--- src/rtl/intr_ctrl_pkg.sv ---
// Shared constants for the interrupt controller: decoder control codes,
// default parameters and the service FSM state type.
package intr_ctrl_pkg;

   localparam int unsigned NUM_IRQ_DEF  = 8;
   localparam logic [11:0] ISR_BASE_DEF = 12'd3840;

   localparam logic [3:0] CODE_JMP  = 4'b0000;
   localparam logic [3:0] CODE_RET  = 4'b0100;
   localparam logic [3:0] CODE_INTR = 4'b0111;
   localparam logic [3:0] CODE_STEP = 4'b1000;
   localparam logic [3:0] CODE_NOP  = 4'b1001;

   typedef enum logic {
      ST_IDLE = 1'b0,
      ST_ISR  = 1'b1
   } state_t;

endpackage

--- src/rtl/intr_prio_enc.sv ---
// Fixed-priority encoder: the lowest-index asserted request wins.
module intr_prio_enc #(
   parameter int unsigned NUM_IRQ = 8,
   parameter int unsigned IDX_W   = (NUM_IRQ > 1) ? $clog2(NUM_IRQ) : 1
) (
   input  logic [NUM_IRQ-1:0] req,
   output logic               valid,
   output logic [IDX_W-1:0]   idx
);

   // Scan from the top down so the lowest set bit is the last assignment.
   always_comb begin
      valid = 1'b0;
      idx   = '0;
      for (int unsigned i = NUM_IRQ; i > 0; i--) begin
         if (req[i-1]) begin
            valid = 1'b1;
            idx   = IDX_W'(i - 1);
         end
      end
   end

endmodule

--- src/rtl/intr_ctrl.sv ---
// Interrupt controller: latches request edges, and injects an INTR code into
// the PC/SP/stack control stream on a STEP outside service code.
module intr_ctrl
   import intr_ctrl_pkg::*;
#(
   parameter int unsigned NUM_IRQ  = NUM_IRQ_DEF,
   parameter logic [11:0] ISR_BASE = ISR_BASE_DEF
) (
   input  logic               clk,
   input  logic               rst,
   input  logic [NUM_IRQ-1:0] irq_in,
   input  logic [3:0]         dec_code,
   input  logic [11:0]        pc_in,
   input  logic               mask_we,
   input  logic [NUM_IRQ-1:0] mask_wdata,
   input  logic               gie_we,
   input  logic               gie_wdata,
   output logic [3:0]         code_out,
   output logic [2:0]         irq_id,
   output logic               in_service,
   output logic [NUM_IRQ-1:0] pending
);

   localparam int unsigned IDX_W = (NUM_IRQ > 1) ? $clog2(NUM_IRQ) : 1;

   state_t             state_q, state_d;
   logic [NUM_IRQ-1:0] pending_q, pending_d;
   logic [NUM_IRQ-1:0] mask_q, mask_d;
   logic [NUM_IRQ-1:0] irq_q, irq_d;
   logic               gie_q, gie_d;
   logic [2:0]         irq_id_q, irq_id_d;
   logic               in_service_q, in_service_d;

   logic [NUM_IRQ-1:0] sel_req;
   logic [NUM_IRQ-1:0] rise;
   logic               enc_valid;
   logic [IDX_W-1:0]   win_idx;
   logic               inject;
   logic               ret_ok;

   assign sel_req = pending_q & mask_q;

   intr_prio_enc #(
      .NUM_IRQ (NUM_IRQ),
      .IDX_W   (IDX_W)
   ) u_prio_enc (
      .req   (sel_req),
      .valid (enc_valid),
      .idx   (win_idx)
   );

   always_comb begin
      rise   = irq_in & ~irq_q;
      // Reset forces pass-through even if stale pending state would inject.
      inject = !rst && (state_q == ST_IDLE) && gie_q && enc_valid &&
               (dec_code == CODE_STEP) && (pc_in < ISR_BASE);
      ret_ok = (state_q == ST_ISR) && (dec_code == CODE_RET) && (pc_in >= ISR_BASE);

      code_out     = inject ? CODE_INTR : dec_code;
      state_d      = state_q;
      pending_d    = pending_q;
      irq_id_d     = irq_id_q;
      in_service_d = in_service_q;
      irq_d        = irq_in;
      mask_d       = mask_we ? mask_wdata : mask_q;
      gie_d        = gie_we ? gie_wdata : gie_q;

      if (inject) begin
         state_d            = ST_ISR;
         in_service_d       = 1'b1;
         irq_id_d           = 3'(win_idx);
         pending_d[win_idx] = 1'b0;
      end else if (ret_ok) begin
         state_d      = ST_IDLE;
         in_service_d = 1'b0;
      end

      // Applied after the clear so a coinciding edge keeps the bit pending.
      pending_d = pending_d | rise;
   end

   always_ff @(posedge clk) begin
      if (rst) begin
         state_q      <= ST_IDLE;
         pending_q    <= '0;
         mask_q       <= '0;
         gie_q        <= 1'b0;
         irq_id_q     <= '0;
         in_service_q <= 1'b0;
         irq_q        <= '1;
      end else begin
         state_q      <= state_d;
         pending_q    <= pending_d;
         mask_q       <= mask_d;
         gie_q        <= gie_d;
         irq_id_q     <= irq_id_d;
         in_service_q <= in_service_d;
         irq_q        <= irq_d;
      end
   end

   assign pending    = pending_q;
   assign irq_id     = irq_id_q;
   assign in_service = in_service_q;

endmodule

--- config.mk ---
export PLATFORM = ihp-sg13g2
export DESIGN_NAME = intr_ctrl
export DESIGN_NICKNAME = d
export VERILOG_FILES = /design/src/rtl/intr_ctrl_pkg.sv /design/src/rtl/intr_prio_enc.sv /design/src/rtl/intr_ctrl.sv
export SDC_FILE = /design/constraint.sdc
export NUM_CORES = 1
export LEC_CHECK = 0
export BUFFER_PORTS_ARGS = -buffer_cell sg13g2_buf_2
export CAP_MARGIN = 20
export CORE_MARGIN = 24
export CORE_UTILIZATION = 43
export DETAILED_ROUTE_END_ITERATION = 8
export PLACE_DENSITY_LB_ADDON = 0.25
export SYNTH_ARGS = -nofsm -noshare
export SYNTH_HDL_FRONTEND = slang
export SYNTH_SLANG_ARGS = --single-unit
--- constraint.sdc ---
create_clock -name clk -period 3.2 [get_ports clk]
set_input_delay 0.32 -clock clk [delete_from_list [all_inputs] [get_ports clk]]
set_output_delay 0.32 -clock clk [all_outputs]
set_load 0.01 [all_outputs]
==> impl_metrics.toml, run 1 <==
[layout]
n_antenna_cell = 0
drive_above_1_share = 0.227
mostFrequentLayoutCells = "buf_2 (44), dfrbpq_1 (29), tiehi (29), nand2_1 (22), nand2b_1 (21)"
area_growth_syn_to_layout_pct = 29.4
layout.nets = 278
final_core_util = 0.601
layout_commonest_cell = "buf_2"

[global_route]
use_metal3 = 0.0831
grt_start_max_net_pins = 9
grt.busiest_layer = "Metal2"
grt_remaining_overflow = 0
grt_pass1_vias = 1324
grt_antenna_before_repair = 0
grt_pass1_wl_um = 8140
metal2_usage = 0.111
use_metal4 = 0
grt_usage = 0.0478

[worst_setup_path]
r2r_slack_ns = 1.90
cp_slowest_cell = "nand3_1"
critPathKind = "reg2out"
rr_startpoint = "pending[2]"
worstPathRequired_ns = 2.88
crit_end = "code_out[3]"
startpoint = "gie_q"
crit_fanout = 8
crit_path_end_kind = "output pin"
cp_data_arrival_time_ns = 1.33
startpoint_type = "flop"
r2r_end = "pending[2]"
crit_chain = "inv_1 -> nor4_2 -> nand3_1 -> and2_1 -> buf_2"
reg2reg_depth = 5
cpPeakStageDelay_ns = 0.36

[sta]
tightest_slew_ns = 0.462
rsz0062_at_grt = "false"
fin_crit_sh = 0.515
fin_worst_skew_ns = 0.00361
fmax_mhz = 607
period_needed_ns = 1.65
fanout_violations = 0
max_slew_margin = 0.816
timing.setup.tns_ns = 0
drv_slew = 0
hold_viol = 0
finalSetupViolations = 0

[drt]
ant_nets = 0
dr.first_iter.drc_count = 36
wirelength_um = 5170
via_count = 1233
route.detailed.drc = 0
detail_route.wl_per_cell_um = 21.3
vias_per_cell = 5.10
dr.pass1.iters = 4

[clock_tree]
cts_tree = "built"
h-tree-depth = 3
cts_sinks = 29
clkTransAtPathRegs_ns = 0.04
cts_max_path_buffers = 2
insertion_delay_ns = 0.21
cts_buffers = 9
cts_root_buf = "buf_4"
cts_setup_buffers = 0
hold_buffers = 0
cts_resized = 0

[placed_design]
hpwlAfterDp_um = 4260
gp_congestion = 0.570
portBuffers = 44

[pwr]
pwr_density_cell_mw_per_mm2 = 227
ir_drop_mv = 4.72
leakage_uw = 0.147

[floorplanning]
tap_cells = 0
io_pins = 53
coreArea_mm2 = 0.00552
die_area_mm2 = 0.0157
num_rows = 19
die_w_um = 125
start_util = 0.465
dieHeight_um = 125

[synth]
seq_area_frac_synth = 0.554
ys_warn_count = 1
synth-seq-cells = 29
yosysUniqueCellTypes = 24
netlist_instances = 157
syn_area_per_cell_um2 = 16.3
netlist_area_mm2 = 0.00256

[flow_run]
cap_violations = 0

[outcome]
status = "finished, final reports clean"

[hold_path]
min_path_type = "in2reg"
==> registers in the layout, indices dropped and copies added, names as in the netlist <==
register    flops
pending         8
in_service      1
gie_q           1
irq_q           8
mask_q          8
irq_id          3
==> synth_stat cells (all sizes together) <==
| cell | number | area [µm²] |
|---|---|---|
| dfrbpq | 29 | 1420 |
| nand2 | 22 | 160 |
| nand2b | 21 | 191 |
| a21oi | 17 | 154 |
| or2 | 9 | 83.5 |
| nor2 | 8 | 58.1 |
| a22oi | 6 | 65.1 |
| buf | 6 | 47.2 |
| inv | 6 | 32.7 |
| o21ai | 6 | 54.4 |
| and2 | 5 | 45.4 |
| nand4 | 5 | 54.4 |
| and3 | 3 | 38.1 |
| nor4 | 3 | 43.5 |
| a21o | 2 | 25.4 |
| nand3 | 2 | 18.1 |
| nor2b | 2 | 18.1 |
| nor3 | 2 | 18.1 |
| a221oi | 1 | 14.5 |
| and4 | 1 | 14.5 |
| tiehi | 1 | 7.26 |
==> layout make-up <==
| type | count | area [µm²] |
|---|---|---|
| clock buffers | 9 | 131 |
| repair buffers | 51 | 450 |
| fillers | 330 | 2200 |
| tie cells | 29 | 210 |
| clock inverters | 3 | 16.3 |
| flip-flops and latches | 29 | 1420 |
| inverters | 6 | 32.7 |
| multi-input cells | 115 | 1060 |
==> where the power goes <==
group	internal [µW]	switching (µW)	total, µW
combinational	26.1	26.9	53.1
clock	105	85.1	190
sequential	501	7.72	509
total	632	120	752
==> logic make-up after synthesis <==
| kind of cell | after synthesis | share of synthesized area |
|---|---|---|
| buf+inv | 12 | 0.0311 |
| flops | 29 | 0.554 |
| other cells | 1 | 0.00283 |
| simple gates | 83 | 0.289 |
| compound gates | 32 | 0.122 |
==> layer usage <==
| metal | wire length [µm] | up-vias |
|---|---|---|
| Metal1 | - | 700 |
| Metal2 | 2710 | 525 |
| Metal3 | 2430 | 8 |
| Metal4 | 25 | 0 |
| Metal5 | 0 | - |
==> critical path, delay by kind of cell (launching register included) <==
kind / cells / cell delay, ns
flip-flops: 1 / 0.18
buffers and inverters: 2 / 0.12
AND/OR/NAND/NOR: 3 / 0.80
==> how the worst min path moves through the flow <==
stage	from	endpoint	slack, ns	cells past startpoint
floorplan	gie_q	gie_q	0.28	2
global placement	irq_id[2]	irq_id[2]	0.28	2
detailed placement	irq_id[1]	irq_id[1]	0.29	2
CTS	irq_in[5]	pending[5]	0.27	3
global route	mask_wdata[7]	mask_q[7]	0.26	3
finish	irq_in[5]	pending[5]	0.27	3
==> metrics by stage <==
| stage | hold slack [ns] | worst slack [ns] | std cells | cell area [µm²] | power (µW) |
|---|---|---|---|---|---|
| 2_1_floorplan | 0.282 | 1.97 | 185 | 2770 | 539 |
| 3_3_place_gp | 0.282 | 1.61 | 230 | 3170 | 565 |
| 3_5_place_dp | 0.295 | 1.61 | 230 | 3170 | 566 |
| 4_1_cts | 0.267 | 1.54 | 242 | 3320 | 757 |
| 5_1_grt | 0.261 | 1.42 | 242 | 3320 | 781 |
| 6_report | 0.274 | 1.55 | 242 | 3320 | 752 |
Note: power is estimated with default switching activity, not from simulation.
==> run 2, diff against run 1 <==
--- a/config.mk
+++ b/config.mk
@@ -5,6 +5,7 @@
 export SDC_FILE = /design/constraint.sdc
 export NUM_CORES = 1
 export LEC_CHECK = 0
+export ABC_AREA = 1
 export BUFFER_PORTS_ARGS = -buffer_cell sg13g2_buf_2
 export CAP_MARGIN = 20
 export CORE_MARGIN = 24
==> constraint.sdc (replaced) <==
create_clock -name clk -period 1.6 [get_ports clk]
set_input_delay 0.16 -clock clk [delete_from_list [all_inputs] [get_ports clk]]
set_output_delay 0.16 -clock clk [all_outputs]
set_load 0.01 [all_outputs]
==> run 2 against run 1 <==
Compared with the run above:
- clock power rose by 100%
- global-route usage is 0.11 points lower
- sequential share of layout area rose by 0.86 points
- via count down 7.3%
- setup slack got worse by 1.2 ns
- clock-buffer cell count unchanged
- critical path depth increased by 2
- die area fell by 1.5%
- first-iteration DRC count rose by 61%
- cell count unchanged
- core utilization decreased by 0.44 points
- critical path type unchanged
==> impl_metrics.toml, run 2 <==
[layout]
mostFrequentLayoutCells = "buf_2 (44), nand2_1 (29), dfrbpq_1 (29), tiehi (29)"
layout_commonest_cell = "buf_2"
final_cells = 242
design_area_mm2 = 0.00325
area_growth_syn_to_layout_pct = 29.9
drive_above_1_share = 0.264
n_antenna_cell = 0
layout.nets = 278

[placed_design]
placed_area_mm2 = 0.00310
placedCellCount = 230
hpwlAfterDp_um = 4140
gp_congestion = 0.493
portBuffers = 44

[hold_path]
min_path_type = "in2reg"

[sta]
tightest_slew_ns = 0.177
fin_crit_sh = 0.796
hold_viol = 0
fmax_mhz = 785
max_slew_margin = 0.930
rsz0062_at_grt = "false"
timing.setup.tns_ns = 0
fanout_violations = 0
fin_worst_skew_ns = 0.00755
period_needed_ns = 1.27
drv_slew = 0
finalSetupViolations = 0

[floorplanning]
tap_cells = 0
dieHeight_um = 124
die_area_mm2 = 0.0154
die_w_um = 124
num_rows = 19
coreArea_mm2 = 0.00545
io_pins = 53
start_util = 0.459

[synth]
ys_warn_count = 1
yosysUniqueCellTypes = 19
netlist_instances = 158
synth-seq-cells = 29
synth_top_area_share = 0.568
synth.largest_area_cell = "dfrbpq_1"
seq_area_frac_synth = 0.568
syn_area_per_cell_um2 = 15.8
netlist_area_mm2 = 0.00250
ys.flop_type = "dfrbpq_1"
synth_common_cells = "dfrbpq_1 (29), nand2_1 (29), a21oi_1 (21)"
synthTopCellsByArea = "dfrbpq_1 (57%), nand2_1 (8.4%), a21oi_1 (7.6%), nand2b_1 (6.5%), o21ai_1 (5.1%)"

[drt]
dr.first_iter.drc_count = 58
vias_per_cell = 4.72
wirelength_um = 4990
detail_route.wl_per_cell_um = 20.6
dr.pass1.iters = 4
ant_nets = 0
via_count = 1143
route.detailed.drc = 0

[clock_tree]
cts_buffers = 9
h-tree-depth = 3
cts_root_buf = "buf_4"
clkTransAtPathRegs_ns = 0.04
insertion_delay_ns = 0.22
cts_tree = "built"
cts_resized = 0
cts_max_path_buffers = 2
cts_setup_buffers = 0
hold_buffers = 0
cts_sinks = 29

[worst_setup_path]
worstPathRequired_ns = 1.44
critPathTopFamily = "simple AND/OR/NAND/NOR gates"
crit_path_end_kind = "output pin"
cp_data_arrival_time_ns = 1.11
crit_fanout = 7
cp_slowest_cell = "dfrbpq_1"
crit_chain = "nand3b_1 -> nor2_2 -> nand2_2 -> a21oi_2 -> inv_2 -> nand2b_1 -> buf_2"
cpPeakStageDelay_ns = 0.19
worst-path-buf-inv = 2
r2r_slack_ns = 0.58
critPathKind = "reg2out"
startpoint_type = "flop"

[global_route]
use_metal4 = 0
grt_usage = 0.0467
use_metal3 = 0.0643
grt_remaining_overflow = 0
grt_start_max_net_pins = 9
grt_pass1_vias = 1225
grt_antenna_before_repair = 0
grt_pass1_wl_um = 7560
metal2_usage = 0.131
grt.busiest_layer = "Metal2"

[outcome]
status = "finished, final reports clean"

[pwr]
ir_drop_mv = 4.47
pwr_density_cell_mw_per_mm2 = 464
leakage_uw = 0.149

[flow_run]
cap_violations = 0
==> run 2: power by group <==
part / internal (µW) / switching (µW)
Combinational: 48.8 / 57.7
Sequential: 1000 / 12.6
Clock: 211 / 177
Total: 1260 / 247
==> run 2: final timing paths <==
check	from	to	depth (start not counted)
max reg2reg	in_service	pending[3]	7
max	in_service	code_out[1]	7
min	gie_we	gie_q	2
min reg2reg	irq_id[2]	irq_id[2]	2
==> run 2: per-stage QoR <==
step | utilization | hold slack, ns | total power, µW | setup WS, ns
3_3_place_gp | 0.570 | 0.290 | 1130 | 0.420
3_5_place_dp | 0.570 | 0.300 | 1130 | 0.398
5_1_grt | 0.597 | 0.0725 | 1570 | 0.207
4_1_cts | 0.597 | 0.0763 | 1520 | 0.309
6_report | 0.597 | 0.0803 | 1510 | 0.326
2_1_floorplan | - | 0.236 | 1080 | 0.683
==> run 2: routing by layer <==
layer,part of all wire,wire (µm)
Metal2,0.62,3080
Metal4,0.016,78
Metal5,0,0
Metal3,0.37,1830
==> run 2: cells by family (layout without fill, tap and decap cells) <==
logic type	Yosys count	after routing	share of synthesized area
AND/OR/NAND/NOR	67	67	0.235
AO/OA/AOI/OAI	37	37	0.138
flip-flops	29	29	0.568
buffers and inverters	24	80	0.0566
other	1	29	0.00290
==> run 2: layout make-up <==
| type | instances | area (µm²) |
|---|---|---|
| Clock inverter | 3 | 16.3 |
| Sequential cell | 29 | 1420 |
| Multi-Input combinational cell | 104 | 933 |
| Clock buffer | 9 | 131 |
| Fill cell | 318 | 2200 |
| Inverter | 19 | 105 |
| Tie cell | 29 | 210 |
| Timing Repair Buffer | 49 | 435 |
